### src/rtl/code_packer.sv
// -----------------------------------------------------------------------------
// code_packer
//   Packs variable-length codes (0..8 bits, MSB first) into a continuous
//   stream of 8-bit bytes. Valid/ready on both sides. A FLUSH request pads the
//   residual partial byte with PAD_BIT, drains every remaining byte and then
//   pulses FLUSH_DONE for one cycle.
//
//   Optional feature: define CODE_PACKER_BYTECNT_EN to add a 16-bit BYTE_CNT
//   output counting output handshakes (cleared when a flush completes).
//
//   Accumulator: r_acc[15:0] is left-justified, so the oldest bit sits at
//   r_acc[15]. r_fill (0..16) is the number of valid bits. Bits below the
//   fill point are always zero while running.
// -----------------------------------------------------------------------------
module code_packer #(
  parameter int   LEN_W   = 4,
  parameter logic PAD_BIT = 1'b0
) (
  input  logic             CLK,
  input  logic             RST_N,
  input  logic [7:0]       CODE_IN,
  input  logic [LEN_W-1:0] LEN_IN,
  input  logic             IN_VALID,
  output logic             IN_READY,
  input  logic             FLUSH,
  output logic [7:0]       OUT,
  output logic             OUT_VALID,
  input  logic             OUT_READY,
  output logic             FLUSH_DONE
`ifdef CODE_PACKER_BYTECNT_EN
  ,
  output logic [15:0]      BYTE_CNT
`endif
);

  typedef enum logic [1:0] {
    ST_RUN   = 2'd0,
    ST_DRAIN = 2'd1,
    ST_DONE  = 2'd2
  } state_t;

  // State and registered outputs
  state_t      r_state;
  logic [15:0] r_acc;
  logic [4:0]  r_fill;
  logic [7:0]  r_out;
  logic        r_out_valid;
  logic        r_in_ready;
  logic        r_flush_done;

  // Datapath wires
  logic        w_pop;
  logic        w_push;
  logic [3:0]  w_len;
  logic [7:0]  w_code_mask;
  logic [7:0]  w_code;
  logic [15:0] w_acc_pop;
  logic [4:0]  w_fill_pop;
  logic [4:0]  w_shamt;
  logic [15:0] w_ins;
  logic [15:0] w_acc_push;
  logic [4:0]  w_fill_push;
  logic [15:0] w_pad_mask;
  logic [15:0] w_acc_pad;

  // Next-state wires
  state_t      w_state_nxt;
  logic [15:0] w_acc_nxt;
  logic [4:0]  w_fill_nxt;

  assign OUT        = r_out;
  assign OUT_VALID  = r_out_valid;
  assign IN_READY   = r_in_ready;
  assign FLUSH_DONE = r_flush_done;

  // Handshakes use only registered flags, so neither side sees a
  // combinational path through the packer.
  assign w_pop  = r_out_valid & OUT_READY;
  assign w_push = IN_VALID & r_in_ready;

  // Clamp over-long lengths to a full byte and drop bits above the length.
  assign w_len       = (LEN_IN > LEN_W'(8)) ? 4'd8 : 4'(LEN_IN);
  assign w_code_mask = 8'((9'h001 << w_len) - 9'h001);
  assign w_code      = CODE_IN & w_code_mask;

  // Pop is applied first: the head byte leaves and the rest moves up.
  // While running a pop only happens with at least 8 bits held; in drain the
  // last partial byte floors the count at zero.
  assign w_acc_pop  = w_pop ? {r_acc[7:0], 8'h00} : r_acc;
  assign w_fill_pop = w_pop ? ((r_fill >= 5'd8) ? (r_fill - 5'd8) : 5'd0) : r_fill;

  // New code lands just below the post-pop fill point. A push is only
  // accepted with fill <= 8, so fill + len never exceeds 16 and the shift
  // amount stays in 0..16 (16 shifts the code out entirely, i.e. LEN=0).
  assign w_shamt     = 5'd16 - w_fill_pop - {1'b0, w_len};
  assign w_ins       = w_push ? ({8'h00, w_code} << w_shamt) : 16'h0000;
  assign w_acc_push  = w_acc_pop | w_ins;
  assign w_fill_push = w_fill_pop + (w_push ? {1'b0, w_len} : 5'd0);

  // Everything below the final fill point becomes PAD_BIT when draining starts.
  assign w_pad_mask = 16'hFFFF >> w_fill_push;
  assign w_acc_pad  = (w_acc_push & ~w_pad_mask) | ({16{PAD_BIT}} & w_pad_mask);

  // Next-state decode for the RUN / DRAIN / DONE sequencer
  always_comb begin
    // NOTE: every signal assigned here gets a default first so no path
    // through the case leaves it unassigned (which would infer a latch).
    w_state_nxt = r_state;
    w_acc_nxt   = r_acc;
    w_fill_nxt  = r_fill;
    case (r_state)
      ST_RUN: begin
        // A code offered together with FLUSH is absorbed before padding.
        w_acc_nxt  = w_acc_push;
        w_fill_nxt = w_fill_push;
        if (FLUSH) begin
          w_acc_nxt   = w_acc_pad;
          w_state_nxt = ST_DRAIN;
        end
      end
      ST_DRAIN: begin
        // Inputs are blocked and further FLUSH requests are ignored.
        w_acc_nxt  = w_acc_pop;
        w_fill_nxt = w_fill_pop;
        if (w_fill_pop == 5'd0) begin
          w_state_nxt = ST_DONE;
        end
      end
      ST_DONE: begin
        w_acc_nxt   = 16'h0000;
        w_fill_nxt  = 5'd0;
        w_state_nxt = ST_RUN;
      end
      default: begin
        w_acc_nxt   = 16'h0000;
        w_fill_nxt  = 5'd0;
        w_state_nxt = ST_RUN;
      end
    endcase
  end

  // State registers plus outputs registered from the next-state values
  always_ff @(posedge CLK or negedge RST_N) begin
    if (!RST_N) begin
      r_state      <= ST_RUN;
      r_acc        <= 16'h0000;
      r_fill       <= 5'd0;
      r_out        <= 8'h00;
      r_out_valid  <= 1'b0;
      r_in_ready   <= 1'b1;
      r_flush_done <= 1'b0;
    end else begin
      // NOTE: sequential state uses non-blocking assignments so every
      // register samples the pre-edge values regardless of statement order.
      r_state      <= w_state_nxt;
      r_acc        <= w_acc_nxt;
      r_fill       <= w_fill_nxt;
      r_out        <= w_acc_nxt[15:8];
      r_out_valid  <= (w_fill_nxt >= 5'd8) ||
                      ((w_state_nxt == ST_DRAIN) && (w_fill_nxt != 5'd0));
      r_in_ready   <= (w_state_nxt == ST_RUN) && (w_fill_nxt <= 5'd8);
      r_flush_done <= (w_state_nxt == ST_DONE);
    end
  end

`ifdef CODE_PACKER_BYTECNT_EN
  logic [15:0] r_byte_cnt;

  assign BYTE_CNT = r_byte_cnt;

  // Output handshake counter; it wraps naturally and clears when a flush
  // completes, leaving the final count visible during the DONE cycle.
  always_ff @(posedge CLK or negedge RST_N) begin
    if (!RST_N) begin
      r_byte_cnt <= 16'h0000;
    end else if (r_state == ST_DONE) begin
      r_byte_cnt <= 16'h0000;
    end else if (w_pop) begin
      r_byte_cnt <= r_byte_cnt + 16'h0001;
    end
  end
`endif

endmodule
### config.mk
export PLATFORM = asap7
export DESIGN_NAME = code_packer
export DESIGN_NICKNAME = d
export VERILOG_FILES = /design/src/rtl/code_packer.sv
export SDC_FILE = /design/constraint.sdc
export NUM_CORES = 1
export LEC_CHECK = 0
export BUFFER_PORTS_ARGS = -buffer_cell BUFx3_ASAP7_75t_R
export CAP_MARGIN = 20
export CELL_PAD_IN_SITES_DETAIL_PLACEMENT = 0
export CELL_PAD_IN_SITES_GLOBAL_PLACEMENT = 1
export CORE_MARGIN = 1
export CORE_UTILIZATION = 48
export CORNER = WC
export DETAILED_ROUTE_END_ITERATION = 12
export GPL_TIMING_DRIVEN = 0
export PLACE_DENSITY_LB_ADDON = 0.1
export SLEW_MARGIN = 20
export SYNTH_ARGS = -nofsm -noshare
export SYNTH_HDL_FRONTEND = slang
export SYNTH_SLANG_ARGS = --single-unit
### constraint.sdc
# times in ps, capacitances in fF
create_clock -name CLK -period 1060 [get_ports CLK]
set_clock_uncertainty 10 [all_clocks]
set_input_delay 159 -clock CLK [delete_from_list [all_inputs] [get_ports CLK]]
set_output_delay 159 -clock CLK [all_outputs]
set_load 2 [all_outputs]
==> impl_results.html, run 1 <==
<table>
<tr><th>Metric</th><th>Value</th></tr>
<tr><th colspan="2">Status</th></tr>
<tr><td>Run status</td><td>finished, final reports clean</td></tr>
<tr><th colspan="2">Synth</th></tr>
<tr><td>Yosys top cell area share</td><td>22.4%</td></tr>
<tr><td>Most used DFF post-synth</td><td>DFFASRHQNx1_ASAP7_75t_R</td></tr>
<tr><td>Flip-flop and latch count after synthesis</td><td>25</td></tr>
<tr><td>Mapped Area</td><td>42.4 um^2</td></tr>
<tr><td>Sequential cell area fraction in the yosys report</td><td>22.4%</td></tr>
<tr><td>Fraction of synthesis flops using an asynchronous set or reset pin</td><td>100%</td></tr>
<tr><td>Area contributors post-synth</td><td>DFFASRHQNx1_ASAP7_75t_R 22%, AO21x1_ASAP7_75t_R 7.4%, AND3x1_ASAP7_75t_R 6.2%</td></tr>
<tr><td>Synth Warn #</td><td>1</td></tr>
<tr><td>Post-Syn Instances</td><td>357</td></tr>
<tr><td>Count of distinct cell types in the synthesized netlist</td><td>45</td></tr>
<tr><td>Dominant cell type by area after synthesis</td><td>DFFASRHQNx1_ASAP7_75t_R</td></tr>
<tr><td>Post-Syn Area per Cell</td><td>0.119 um^2</td></tr>
<tr><th colspan="2">CTS</th></tr>
<tr><td>Reg clk slew, reported paths</td><td>79 ps</td></tr>
<tr><td>Number of buffers created by CTS</td><td>3</td></tr>
<tr><td>Post-CTS setup-driven buffer insertion count</td><td>0</td></tr>
<tr><td>Library cell used as clock root buffer</td><td>BUFx2_ASAP7_75t_R</td></tr>
<tr><td>Total of hold buffers inserted after clock tree synthesis</td><td>0</td></tr>
<tr><td>Gates resized, CTS repair</td><td>0</td></tr>
<tr><td>Insertion delay of the later-clocked pin in the worst-skew pair</td><td>81 ps</td></tr>
<tr><td>Clock tree from TritonCTS</td><td>built</td></tr>
<tr><td>Number of sinks driven by the clock tree</td><td>25</td></tr>
<tr><td>Maximum buffer depth of the clock tree</td><td>2</td></tr>
<tr><td>H-tree depth</td><td>1</td></tr>
<tr><th colspan="2">Placed design</th></tr>
<tr><td>Final RePlAce weighted congestion</td><td>0.574</td></tr>
<tr><td>DP Cell Count</td><td>476</td></tr>
<tr><td>Number of buffers inserted by port buffering</td><td>27</td></tr>
<tr><td>Sum of net half-perimeters after detailed placement</td><td>758 um</td></tr>
<tr><th colspan="2">Critical path</th></tr>
<tr><td>Startpoint of the worst-slack reg-to-reg timing path</td><td>r_fill[3]</td></tr>
<tr><td>Worst R2R Setup Slack</td><td>219 ps</td></tr>
<tr><td>Largest driver fanout on the critical path</td><td>6</td></tr>
<tr><td>Endpoint kind of the worst setup timing path</td><td>flop</td></tr>
<tr><td>Category of the most critical setup path</td><td>reg2reg</td></tr>
<tr><td>Startpoint types</td><td>flop</td></tr>
<tr><td>Critical path data arrival time</td><td>896 ps</td></tr>
<tr><td>Capture point of the worst reg-to-reg path</td><td>r_acc[0]</td></tr>
<tr><td>Depth of the worst register-to-register path</td><td>15</td></tr>
<tr><td>Required time of the critical path</td><td>1115 ps</td></tr>
<tr><th colspan="2">Drt</th></tr>
<tr><td>Total Routed Length</td><td>943 um</td></tr>
<tr><td>DRC Markers</td><td>0</td></tr>
<tr><td>Starting DRC count in detailed routing</td><td>69</td></tr>
<tr><td>Average vias per placed instance</td><td>7.30</td></tr>
<tr><td>Average wire per standard cell</td><td>1.96 um</td></tr>
<tr><td>Total number of vias</td><td>3503</td></tr>
<tr><td>Number of search-and-repair iterations in the first detailed-routing pass</td><td>3</td></tr>
<tr><td>Antenna violation net count after detailed routing</td><td>0</td></tr>
<tr><th colspan="2">Power</th></tr>
<tr><td>PnR Total Power</td><td>0.000210 W</td></tr>
<tr><td>Clock power frac</td><td>4.8%</td></tr>
<tr><td>Ratio of total power to cell area</td><td>4380 mW/mm^2</td></tr>
<tr><td>Internal Dissipation</td><td>0.000109 W</td></tr>
<tr><td>Share of total power consumed by net switching</td><td>48.1%</td></tr>
<tr><td>IR Drop Worst-Case VDD</td><td>1.10 mV</td></tr>
<tr><td>Share of total power in combinational logic</td><td>80.4%</td></tr>
<tr><td>Total leakage power</td><td>533 nW</td></tr>
<tr><td>Sequential share of power</td><td>14.7%</td></tr>
<tr><td>Sw power</td><td>0.000101 W</td></tr>
<tr><th colspan="2">Floorplanning</th></tr>
<tr><td>Initial standard-cell utilization of the core</td><td>49.4%</td></tr>
<tr><td>Y dimension of the die</td><td>11.4 um</td></tr>
<tr><td>Area of the die</td><td>130 um^2</td></tr>
<tr><td>Number of placement rows</td><td>34</td></tr>
<tr><td>I/O pins</td><td>28</td></tr>
<tr><td>Chip width</td><td>11.4 um</td></tr>
<tr><td>Core Box Area</td><td>85.8 um^2</td></tr>
<tr><th colspan="2">Timing</th></tr>
<tr><td>Worst-Margin Slew</td><td>173 ps</td></tr>
<tr><td>Final period demand of the worst path</td><td>841 ps</td></tr>
<tr><td>Worst slew slack as a fraction of its limit</td><td>45.9%</td></tr>
<tr><td>Peak Freq</td><td>1190 MHz</td></tr>
<tr><td>Hold violation count in the final report</td><td>0</td></tr>
<tr><td>Setup repair after global routing missed its margin</td><td>no</td></tr>
<tr><td># setup viols final</td><td>0</td></tr>
<tr><td>Setup TNS</td><td>0 ps</td></tr>
<tr><td>Period Utilization, post-route</td><td>79.4%</td></tr>
<tr><td>Slew Viols, Final</td><td>0</td></tr>
<tr><th colspan="2">Final layout</th></tr>
<tr><td>Leading cell types in the layout, fill and taps excluded</td><td>36 x AO21x1_ASAP7_75t_R, 33 x INVx1_ASAP7_75t_R, 32 x BUFx3_ASAP7_75t_R</td></tr>
<tr><td>Ratio of cells with drive above 1 in the final layout</td><td>38.6%</td></tr>
<tr><td>Diodes inserted</td><td>0</td></tr>
<tr><td>Number of nets in the final layout</td><td>433</td></tr>
<tr><td>Area added between synthesis and finish</td><td>13.5%</td></tr>
<tr><td>Most common cell after layout, fill and taps aside</td><td>AO21x1_ASAP7_75t_R</td></tr>
<tr><td>Util after Layout</td><td>56.1%</td></tr>
<tr><td>Final cell count without fillers</td><td>480</td></tr>
<tr><td>Count of fill cells added during filler insertion</td><td>514</td></tr>
<tr><th colspan="2">GRT</th></tr>
<tr><td>Number of global-route vias before repair</td><td>3142</td></tr>
<tr><td>Largest net degree at the start of global routing</td><td>26</td></tr>
<tr><td>Wire length of the first global-routing pass</td><td>1.53 mm</td></tr>
<tr><td>Remaining global-route overflow</td><td>0</td></tr>
<tr><td>Overall routing resource usage</td><td>9.26%</td></tr>
<tr><th colspan="2">Job</th></tr>
<tr><td>Max-capacitance violation count</td><td>0</td></tr>
<tr><th colspan="2">Hold path</th></tr>
<tr><td>Class of the worst hold path</td><td>in2async</td></tr>
</table>
critical path: stages (launching register included):
cell and delay (ps):
DFFASRHQNx1_ASAP7_75t_R 143, NAND2x1_ASAP7_75t_R 33, OR3x1_ASAP7_75t_R 62, NAND2x1_ASAP7_75t_R 51
INVx1_ASAP7_75t_R 35, FAx1_ASAP7_75t_R 65, OR2x2_ASAP7_75t_R 54, AO31x2_ASAP7_75t_R 39
AO21x1_ASAP7_75t_R 36, AND3x1_ASAP7_75t_R 53, XNOR2x2_ASAP7_75t_R 64, NAND2x1_ASAP7_75t_R 25
AND4x1_ASAP7_75t_R 50, AO32x1_ASAP7_75t_R 37, OA211x2_ASAP7_75t_R 40, BUFx3_ASAP7_75t_R 25
cell usage after synthesis, types with 2 or more instances:
cell / number
NAND2x1_ASAP7_75t_R: 28
AO31x2_ASAP7_75t_R: 6
OR4x1_ASAP7_75t_R: 5
AND2x2_ASAP7_75t_R: 29
OR2x2_ASAP7_75t_R: 8
FAx1_ASAP7_75t_R: 3
DFFASRHQNx1_ASAP7_75t_R: 25
AO21x1_ASAP7_75t_R: 36
INVx1_ASAP7_75t_R: 33
AOI211x1_ASAP7_75t_R: 3
XOR2x2_ASAP7_75t_R: 6
AOI21x1_ASAP7_75t_R: 6
OA21x2_ASAP7_75t_R: 19
AO32x1_ASAP7_75t_R: 10
OA211x2_ASAP7_75t_R: 12
AND5x1_ASAP7_75t_R: 2
AOI22x1_ASAP7_75t_R: 2
INVx2_ASAP7_75t_R: 2
NOR3x1_ASAP7_75t_R: 2
XNOR2x2_ASAP7_75t_R: 8
BUFx3_ASAP7_75t_R: 5
AO21x2_ASAP7_75t_R: 2
OR3x1_ASAP7_75t_R: 13
AND4x1_ASAP7_75t_R: 6
AO221x1_ASAP7_75t_R: 7
OAI21x1_ASAP7_75t_R: 6
AND3x1_ASAP7_75t_R: 30
BUFx2_ASAP7_75t_R: 21
NOR2x1_ASAP7_75t_R: 5
XNOR2x1_ASAP7_75t_R: 2
worst max path at each step:
stage	from	to	slack (ps)	cells past startpoint
global placement	LEN_IN[3]	r_acc[0]	191	16
global route	r_fill[3]	r_acc[0]	191	15
detailed placement	LEN_IN[3]	r_acc[0]	188	16
CTS	r_fill[3]	r_acc[0]	224	15
finish	r_fill[3]	r_acc[0]	219	15
floorplan	OUT_READY	r_acc[0]	262	15
registers in the layout (all words and copies together), names as in the netlist:
register    count
r_acc          16
r_state         1
FLUSH_DONE      1
r_fill          5
IN_READY        1
OUT_VALID       1
layout make-up:
class / instances / area (um^2) / area share, %
multi-input combinational: 268 / 29.1 / 60.4
clock buffer: 3 / 0.219 / 0.455
buffer: 28 / 2.23 / 4.64
timing repair buffer: 27 / 2.36 / 4.91
sequential: 25 / 9.48 / 19.7
tie: 25 / 1.09 / 2.27
inverter: 35 / 1.56 / 3.25
tap: 68 / 1.98 / 4.12
clock inverter: 1 / 0.0875 / 0.182
power groups by stage:
stage                     registers, W  logic, W  clock network, W
after floorplan              0.0000306  0.000143                 0
after global placement       0.0000314  0.000168                 0
after detailed placement     0.0000315  0.000169                 0
after CTS                    0.0000309  0.000169         0.0000102
after global routing         0.0000315  0.000177         0.0000106
final                        0.0000309  0.000169         0.0000102
cells by family (layout without fill, tap and decap cells):
group,Yosys count,count (layout),share of synthesized area (%)
xor gates and xnor gates,16,16,6.13
buffers and inverters,63,94,8.95
AOI/OAI and AO/OA,114,114,31.6
and+or+nand+nor,134,134,29.1
other,1,25,0.103
adders and majority gates,4,4,1.75
DFF,25,25,22.4
per-layer routing:
layer	wire [um]	share of wire, %	track usage [%]
M4	73	7.7	1.60
M6	0	0	0
M3	475	50	19.5
M5	14	1.5	1.52
M2	380	40	22.0
M7	0	0	0
metrics by stage:
step,worst slack [ps],area (um^2),hold slack [ps]
finish,219,48.1,69.0
global route,191,48.1,70.4
CTS,224,48.1,72.3
detailed placement,188,47.8,93.8
global placement,191,47.8,93.2
floorplan,262,43.4,89.1
No activity file was read; power rests on OpenSTA's default activity.
==> run 2, diff against run 1 <==
Settings changed: CORE_UTILIZATION 48 to 43.
Clock period 1060 ps to 750 ps, I/O delays scaled along.
==> impl_results.html, run 2 (synthesized netlist as in run 1, its figures left out) <==
<table>
<tr><th>Metric</th><th>Value</th></tr>
<tr><th colspan="2">Final layout</th></tr>
<tr><td>Ratio of cells with drive above 1 in the final layout</td><td>42.4%</td></tr>
<tr><td>Util after Layout</td><td>51.9%</td></tr>
<tr><td>Register with the most flip-flops</td><td>r_acc</td></tr>
<tr><td>Largest regs</td><td>r_acc (16), r_fill (5)</td></tr>
<tr><td>Diodes inserted</td><td>0</td></tr>
<tr><td>Number of nets in the final layout</td><td>448</td></tr>
<tr><td>Most common cell after layout, fill and taps aside</td><td>AO21x1_ASAP7_75t_R</td></tr>
<tr><td>Number of flip-flops in the largest register</td><td>16</td></tr>
<tr><td>Area added between synthesis and finish</td><td>17.7%</td></tr>
<tr><td>Leading cell types in the layout, fill and taps excluded</td><td>36 x AO21x1_ASAP7_75t_R, 34 x BUFx3_ASAP7_75t_R, 33 x BUFx2_ASAP7_75t_R</td></tr>
<tr><th colspan="2">CTS</th></tr>
<tr><td>Insertion delay of the later-clocked pin in the worst-skew pair</td><td>81 ps</td></tr>
<tr><td>Clock tree from TritonCTS</td><td>built</td></tr>
<tr><td>Library cell used as clock root buffer</td><td>BUFx2_ASAP7_75t_R</td></tr>
<tr><td>Number of sinks driven by the clock tree</td><td>25</td></tr>
<tr><td>Reg clk slew, reported paths</td><td>79 ps</td></tr>
<tr><td>Maximum buffer depth of the clock tree</td><td>2</td></tr>
<tr><td>H-tree depth</td><td>1</td></tr>
<tr><td>Number of buffers created by CTS</td><td>3</td></tr>
<tr><th colspan="2">Drt</th></tr>
<tr><td>DRC Markers</td><td>0</td></tr>
<tr><td>Average vias per placed instance</td><td>7.02</td></tr>
<tr><td>Total number of vias</td><td>3502</td></tr>
<tr><td>Number of search-and-repair iterations in the first detailed-routing pass</td><td>3</td></tr>
<tr><td>Total Routed Length</td><td>976 um</td></tr>
<tr><td>Starting DRC count in detailed routing</td><td>133</td></tr>
<tr><td>Antenna violation net count after detailed routing</td><td>0</td></tr>
<tr><td>Average wire per standard cell</td><td>1.96 um</td></tr>
<tr><th colspan="2">Placed design</th></tr>
<tr><td>Sum of net half-perimeters after detailed placement</td><td>767 um</td></tr>
<tr><td>Final RePlAce weighted congestion</td><td>0.585</td></tr>
<tr><td>Number of buffers inserted by port buffering</td><td>27</td></tr>
<tr><th colspan="2">Timing</th></tr>
<tr><td>Setup TNS</td><td>0 ps</td></tr>
<tr><td>Worst-Margin Slew</td><td>170 ps</td></tr>
<tr><td>Slew Viols, Final</td><td>0</td></tr>
<tr><td>Hold violation count in the final report</td><td>0</td></tr>
<tr><td>Setup repair after global routing missed its margin</td><td>yes</td></tr>
<tr><td>Period Utilization, post-route</td><td>99.4%</td></tr>
<tr><td>Final period demand of the worst path</td><td>745 ps</td></tr>
<tr><td>Worst slew slack as a fraction of its limit</td><td>47.0%</td></tr>
<tr><td># setup viols final</td><td>0</td></tr>
<tr><td>Peak Freq</td><td>1340 MHz</td></tr>
<tr><th colspan="2">Critical path</th></tr>
<tr><td>Startpoint types</td><td>flop</td></tr>
<tr><td>Critical path data arrival time</td><td>782 ps</td></tr>
<tr><td>Source of the critical timing path</td><td>r_fill[4]</td></tr>
<tr><td>Required time of the critical path</td><td>787 ps</td></tr>
<tr><td>Capture point of the worst reg-to-reg path</td><td>r_acc[2]</td></tr>
<tr><td>Startpoint of the worst-slack reg-to-reg timing path</td><td>r_fill[4]</td></tr>
<tr><td>Category of the most critical setup path</td><td>reg2reg</td></tr>
<tr><td>Largest driver fanout on the critical path</td><td>4</td></tr>
<tr><td>Worst R2R Setup Slack</td><td>5 ps</td></tr>
<tr><td>End of the critical path</td><td>r_acc[2]</td></tr>
<tr><td>Endpoint kind of the worst setup timing path</td><td>flop</td></tr>
<tr><td>Depth of the worst register-to-register path</td><td>14</td></tr>
<tr><th colspan="2">Power</th></tr>
<tr><td>Ratio of total power to cell area</td><td>6240 mW/mm^2</td></tr>
<tr><td>IR Drop Worst-Case VDD</td><td>1.72 mV</td></tr>
<tr><td>Total leakage power</td><td>565 nW</td></tr>
<tr><th colspan="2">GRT</th></tr>
<tr><td>M2 track utilization from global routing</td><td>21.0%</td></tr>
<tr><td>Number of global-route vias before repair</td><td>3162</td></tr>
<tr><td>M3 layer usage reported by global route</td><td>17.7%</td></tr>
<tr><td>Global routing M4 resource utilization</td><td>1.53%</td></tr>
<tr><td>Busiest grt layer</td><td>M2</td></tr>
<tr><td>Wire length of the first global-routing pass</td><td>1.56 mm</td></tr>
<tr><td>Largest net degree at the start of global routing</td><td>26</td></tr>
<tr><td>Remaining global-route overflow</td><td>0</td></tr>
<tr><td>Overall routing resource usage</td><td>8.59%</td></tr>
<tr><th colspan="2">Floorplanning</th></tr>
<tr><td>Area of the die</td><td>142 um^2</td></tr>
<tr><td>I/O pins</td><td>28</td></tr>
<tr><td>Number of placement rows</td><td>36</td></tr>
<tr><td>Y dimension of the die</td><td>11.9 um</td></tr>
<tr><td>Chip width</td><td>11.9 um</td></tr>
<tr><td>Core Box Area</td><td>96.1 um^2</td></tr>
<tr><td>Initial standard-cell utilization of the core</td><td>44.1%</td></tr>
<tr><th colspan="2">Status</th></tr>
<tr><td>Run status</td><td>finished, final reports clean</td></tr>
<tr><th colspan="2">Job</th></tr>
<tr><td>Max-capacitance violation count</td><td>0</td></tr>
<tr><th colspan="2">Hold path</th></tr>
<tr><td>Class of the worst hold path</td><td>in2async</td></tr>
</table>
## run 2: changes by cell type in the layout (fill, tap and decap cells not counted), sizes merged
cell,before,now
BUF,58,73
## run 2: layout make-up
| type | count | area (um^2) |
|---|---|---|
| Multi-Input combinational cell | 268 | 29.3 |
| Timing Repair Buffer | 44 | 3.79 |
| Tap cell | 72 | 2.10 |
| Inverter | 35 | 1.57 |
| Buffer | 26 | 2.22 |
| Clock inverter | 1 | 0.0875 |
| Fill cell | 568 | 46.2 |
| Tie cell | 25 | 1.09 |
| Clock buffer | 3 | 0.219 |
| Sequential cell | 25 | 9.48 |
## run 2: report_power, final
part | internal (W) | total, W | switching, W
Sequential | 0.0000365 | 0.0000429 | 0.00000630
Clock | 0.00000386 | 0.0000140 | 0.0000102
Combinational | 0.000124 | 0.000254 | 0.000130
## run 2: how the worst min path moves through the flow
stage	endpoint	slack, ps	cells after the start
4_1_cts	r_acc[5]	22	1
6_report	r_acc[11]	24	1
5_1_grt	r_acc[6]	24	1
3_3_place_gp	r_acc[7]	94	2
2_1_floorplan	IN_READY	60	0
3_5_place_dp	r_acc[7]	94	2
## run 2: worst max-delay path, cell delays in order, from the launching register on
cell and delay, ps:
DFFASRHQNx1_ASAP7_75t_R 109, BUFx6f_ASAP7_75t_R 36, NAND2x2_ASAP7_75t_R 19, OA31x2_ASAP7_75t_R 45, AND3x1_ASAP7_75t_R 46, FAx1_ASAP7_75t_R 48
OR2x2_ASAP7_75t_R 51, AO31x2_ASAP7_75t_R 33, AO21x1_ASAP7_75t_R 44, AND5x1_ASAP7_75t_R 43, OR3x2_ASAP7_75t_R 60, BUFx6f_ASAP7_75t_R 33
OA21x2_ASAP7_75t_R 30, OR5x1_ASAP7_75t_R 77, AOI22x1_ASAP7_75t_R 24
## run 2: routing by layer
layer / wire length (um) / share of wire (%)
M7: 0 / 0
M3: 488 / 50
M4: 74 / 7.6
M5: 12 / 1.2
M6: 0 / 0
M2: 400 / 41
## run 2: repair_timing
| item | CTS | global route |
|---|---|---|
| setup buffers | 13 | 4 |
| gates resized for setup | 8 | 3 |
| hold endpoints to repair | 0 | 0 |
| setup endpoints to repair | 15 | 11 |
| hold buffers | 0 | 0 |
| pin swaps | 18 | 17 |
| cloned | 0 | 0 |
## run 2: stage by stage
step                instances  setup WS [ps]  hold WS, ps  total power, W  area (um^2)
finish                    499           4.80         23.7        0.000311         49.9
global placement          480          -77.7         93.5        0.000283         48.0
detailed placement        480          -78.3         93.5        0.000283         48.0
floorplan                 381          0.987         59.7        0.000246         43.5
CTS                       496          -3.39         22.3        0.000308         49.6
global route              499          -11.9         24.1        0.000325         49.9
==> run 3, diff against run 2 <==
Settings changed: CORE_UTILIZATION 43 to 48, RECOVER_POWER set to 100.
Clock period 750 ps to 795 ps, I/O delays scaled along.
==> impl_results.html, run 3 (synthesized netlist as in run 1, its figures left out) <==
<table>
<tr><th>Metric</th><th>Value</th></tr>
<tr><th colspan="2">Floorplanning</th></tr>
<tr><td>Y dimension of the die</td><td>11.4 um</td></tr>
<tr><td>I/O pins</td><td>28</td></tr>
<tr><td>Core Box Area</td><td>85.8 um^2</td></tr>
<tr><td>Number of placement rows</td><td>34</td></tr>
<tr><td>Chip width</td><td>11.4 um</td></tr>
<tr><td>Area of the die</td><td>130 um^2</td></tr>
<tr><td>Initial standard-cell utilization of the core</td><td>49.4%</td></tr>
<tr><th colspan="2">Drt</th></tr>
<tr><td>DRC Markers</td><td>0</td></tr>
<tr><td>M4 routed WL</td><td>76 um</td></tr>
<tr><td>Total number of vias</td><td>3545</td></tr>
<tr><td>Length of routed M3 wiring</td><td>475 um</td></tr>
<tr><td>M2 routed wirelength after detailed routing</td><td>394 um</td></tr>
<tr><td>Average wire per standard cell</td><td>1.95 um</td></tr>
<tr><td>Number of search-and-repair iterations in the first detailed-routing pass</td><td>3</td></tr>
<tr><td>Uppermost metal layer occupied by signal nets</td><td>M5</td></tr>
<tr><td>Antenna violation net count after detailed routing</td><td>0</td></tr>
<tr><td>Average vias per placed instance</td><td>7.21</td></tr>
<tr><td>Starting DRC count in detailed routing</td><td>90</td></tr>
<tr><td>Total Routed Length</td><td>959 um</td></tr>
<tr><th colspan="2">CTS</th></tr>
<tr><td>H-tree depth</td><td>1</td></tr>
<tr><td>Maximum buffer depth of the clock tree</td><td>2</td></tr>
<tr><td>Reg clk slew, reported paths</td><td>77 ps</td></tr>
<tr><td>Number of buffers created by CTS</td><td>3</td></tr>
<tr><td>Number of sinks driven by the clock tree</td><td>25</td></tr>
<tr><td>Clock tree from TritonCTS</td><td>built</td></tr>
<tr><td>Library cell used as clock root buffer</td><td>BUFx2_ASAP7_75t_R</td></tr>
<tr><td>Insertion delay of the later-clocked pin in the worst-skew pair</td><td>80 ps</td></tr>
<tr><th colspan="2">Power</th></tr>
<tr><td>Ratio of total power to cell area</td><td>5780 mW/mm^2</td></tr>
<tr><td>Share of total power in combinational logic</td><td>80.9%</td></tr>
<tr><td>IR Drop Worst-Case VDD</td><td>1.47 mV</td></tr>
<tr><td>PnR Total Power</td><td>0.000283 W</td></tr>
<tr><td>Total leakage power</td><td>543 nW</td></tr>
<tr><td>Internal Dissipation</td><td>0.000146 W</td></tr>
<tr><td>Clock power frac</td><td>4.8%</td></tr>
<tr><td>Sw power</td><td>0.000136 W</td></tr>
<tr><td>Sequential share of power</td><td>14.3%</td></tr>
<tr><td>Share of total power consumed by net switching</td><td>48.1%</td></tr>
<tr><th colspan="2">Job</th></tr>
<tr><td>Max-capacitance violation count</td><td>0</td></tr>
<tr><th colspan="2">Final layout</th></tr>
<tr><td>Diodes inserted</td><td>0</td></tr>
<tr><td>Most common cell after layout, fill and taps aside</td><td>BUFx2_ASAP7_75t_R</td></tr>
<tr><td>Leading cell types in the layout, fill and taps excluded</td><td>47 x BUFx2_ASAP7_75t_R, 36 x AO21x1_ASAP7_75t_R, 32 x INVx1_ASAP7_75t_R</td></tr>
<tr><td>Register with the most flip-flops</td><td>r_acc</td></tr>
<tr><td>Final cell count without fillers</td><td>492</td></tr>
<tr><td>Count of fill cells added during filler insertion</td><td>515</td></tr>
<tr><td>Ratio of cells with drive above 1 in the final layout</td><td>41.0%</td></tr>
<tr><td>Number of nets in the final layout</td><td>445</td></tr>
<tr><td>Area added between synthesis and finish</td><td>15.3%</td></tr>
<tr><td>Number of flip-flops in the largest register</td><td>16</td></tr>
<tr><td>Largest regs</td><td>r_acc (16), r_fill (5)</td></tr>
<tr><th colspan="2">Timing</th></tr>
<tr><td># setup viols final</td><td>0</td></tr>
<tr><td>Peak Freq</td><td>1300 MHz</td></tr>
<tr><td>Min Hold Slack</td><td>47.6 ps</td></tr>
<tr><td>Worst slew slack as a fraction of its limit</td><td>39.2%</td></tr>
<tr><td>Slew Viols, Final</td><td>0</td></tr>
<tr><td>Hold violation count in the final report</td><td>0</td></tr>
<tr><td>Worst-Margin Slew</td><td>195 ps</td></tr>
<tr><td>Setup TNS</td><td>0 ps</td></tr>
<tr><td>Final period demand of the worst path</td><td>772 ps</td></tr>
<tr><td>Period Utilization, post-route</td><td>97.1%</td></tr>
<tr><th colspan="2">Critical path</th></tr>
<tr><td>Category of the most critical setup path</td><td>reg2reg</td></tr>
<tr><td>Endpoint kind of the worst setup timing path</td><td>flop</td></tr>
<tr><td>Startpoint types</td><td>flop</td></tr>
<tr><td>Required time of the critical path</td><td>848 ps</td></tr>
<tr><td>Largest driver fanout on the critical path</td><td>10</td></tr>
<tr><td>Critical path data arrival time</td><td>825 ps</td></tr>
<tr><th colspan="2">Placed design</th></tr>
<tr><td>DP Cell Count</td><td>476</td></tr>
<tr><td>Sum of net half-perimeters after detailed placement</td><td>758 um</td></tr>
<tr><td>Final RePlAce weighted congestion</td><td>0.574</td></tr>
<tr><td>Number of buffers inserted by port buffering</td><td>27</td></tr>
<tr><th colspan="2">Hold path</th></tr>
<tr><td>Class of the worst hold path</td><td>in2async</td></tr>
<tr><th colspan="2">Status</th></tr>
<tr><td>Run status</td><td>finished, final reports clean</td></tr>
<tr><th colspan="2">GRT</th></tr>
<tr><td>Number of global-route vias before repair</td><td>3172</td></tr>
<tr><td>Wire length of the first global-routing pass</td><td>1.54 mm</td></tr>
<tr><td>Remaining global-route overflow</td><td>0</td></tr>
<tr><td>Overall routing resource usage</td><td>9.33%</td></tr>
<tr><td>Largest net degree at the start of global routing</td><td>26</td></tr>
</table>
run 3: worst paths after layout:
path,startpoint,to,slack [ps],cells past startpoint
setup / recovery,r_fill[3],r_acc[13],23,14
hold / removal,RST_N,r_acc[6],48,1
setup reg to reg,r_fill[3],r_acc[13],23,14
hold reg to reg,r_acc[7],r_acc[7],94,2
max in group asynchronous,RST_N,IN_READY,630,1
min in group CLK,FLUSH,IN_READY,70,3
run 3: through the flow:
| step | utilization, % | worst slack [ps] | instance area [um^2] |
|---|---|---|---|
| 2_1_floorplan | - | 25.3 | 43.4 |
| 3_3_place_gp | 55.7 | -34.3 | 47.8 |
| 3_5_place_dp | 55.7 | -37.7 | 47.8 |
| 4_1_cts | 56.4 | 2.67 | 48.3 |
| 5_1_grt | 57.0 | -0.513 | 48.9 |
| 6_report | 57.0 | 22.9 | 48.9 |
run 3: final cells by class:
cell class / count / area, um^2 / share of cell area [%]
flip-flops and latches: 25 / 9.48 / 19.4
clock buffers: 3 / 0.219 / 0.447
repair buffers: 39 / 3.08 / 6.29
well taps: 68 / 1.98 / 4.06
multi-input cells: 268 / 29.1 / 59.6
tie cells: 25 / 1.09 / 2.24
plain buffers: 28 / 2.23 / 4.56
clock inverters: 1 / 0.0875 / 0.179
inverters: 35 / 1.57 / 3.22
run 3: repair_timing:
item                                   4_1_cts  5_1_grt
setup endpoints to repair                   10        9
setup buffers                                3        9
endpoints found under the hold margin        0        0
hold buffers                                 0        0
resized for setup                            1        3
pin swaps                                    4        5
gates cloned                                 0        0
run 3: power by group through the flow:
stage               sequential (W)  combinational (W)  clock (W)
floorplan                0.0000408           0.000191          0
global placement         0.0000419           0.000224          0
detailed placement       0.0000420           0.000225          0
CTS                      0.0000404           0.000227  0.0000135
global route             0.0000411           0.000239  0.0000142
finish                   0.0000404           0.000229  0.0000135
run 3: metal layers:
layer	track usage [%]	vias to the layer above
M2	22.1	1990
M7	0	-
M1	-	1364
M6	0	0
M5	1.52	0
M4	1.60	11
M3	19.7	180
run 3: critical path, stage by stage (launching register included):
cell and delay [ps]:
DFFASRHQNx1_ASAP7_75t_R 116, BUFx2_ASAP7_75t_R 52, AND2x4_ASAP7_75t_R 38, AO31x2_ASAP7_75t_R 54, BUFx2_ASAP7_75t_R 62, AND3x1_ASAP7_75t_R 53
FAx1_ASAP7_75t_R 61, BUFx2_ASAP7_75t_R 54, INVx1_ASAP7_75t_R 25, BUFx3_ASAP7_75t_R 45, AND2x2_ASAP7_75t_R 37, AND3x1_ASAP7_75t_R 38
AO21x1_ASAP7_75t_R 29, AO32x1_ASAP7_75t_R 37, AND3x1_ASAP7_75t_R 37
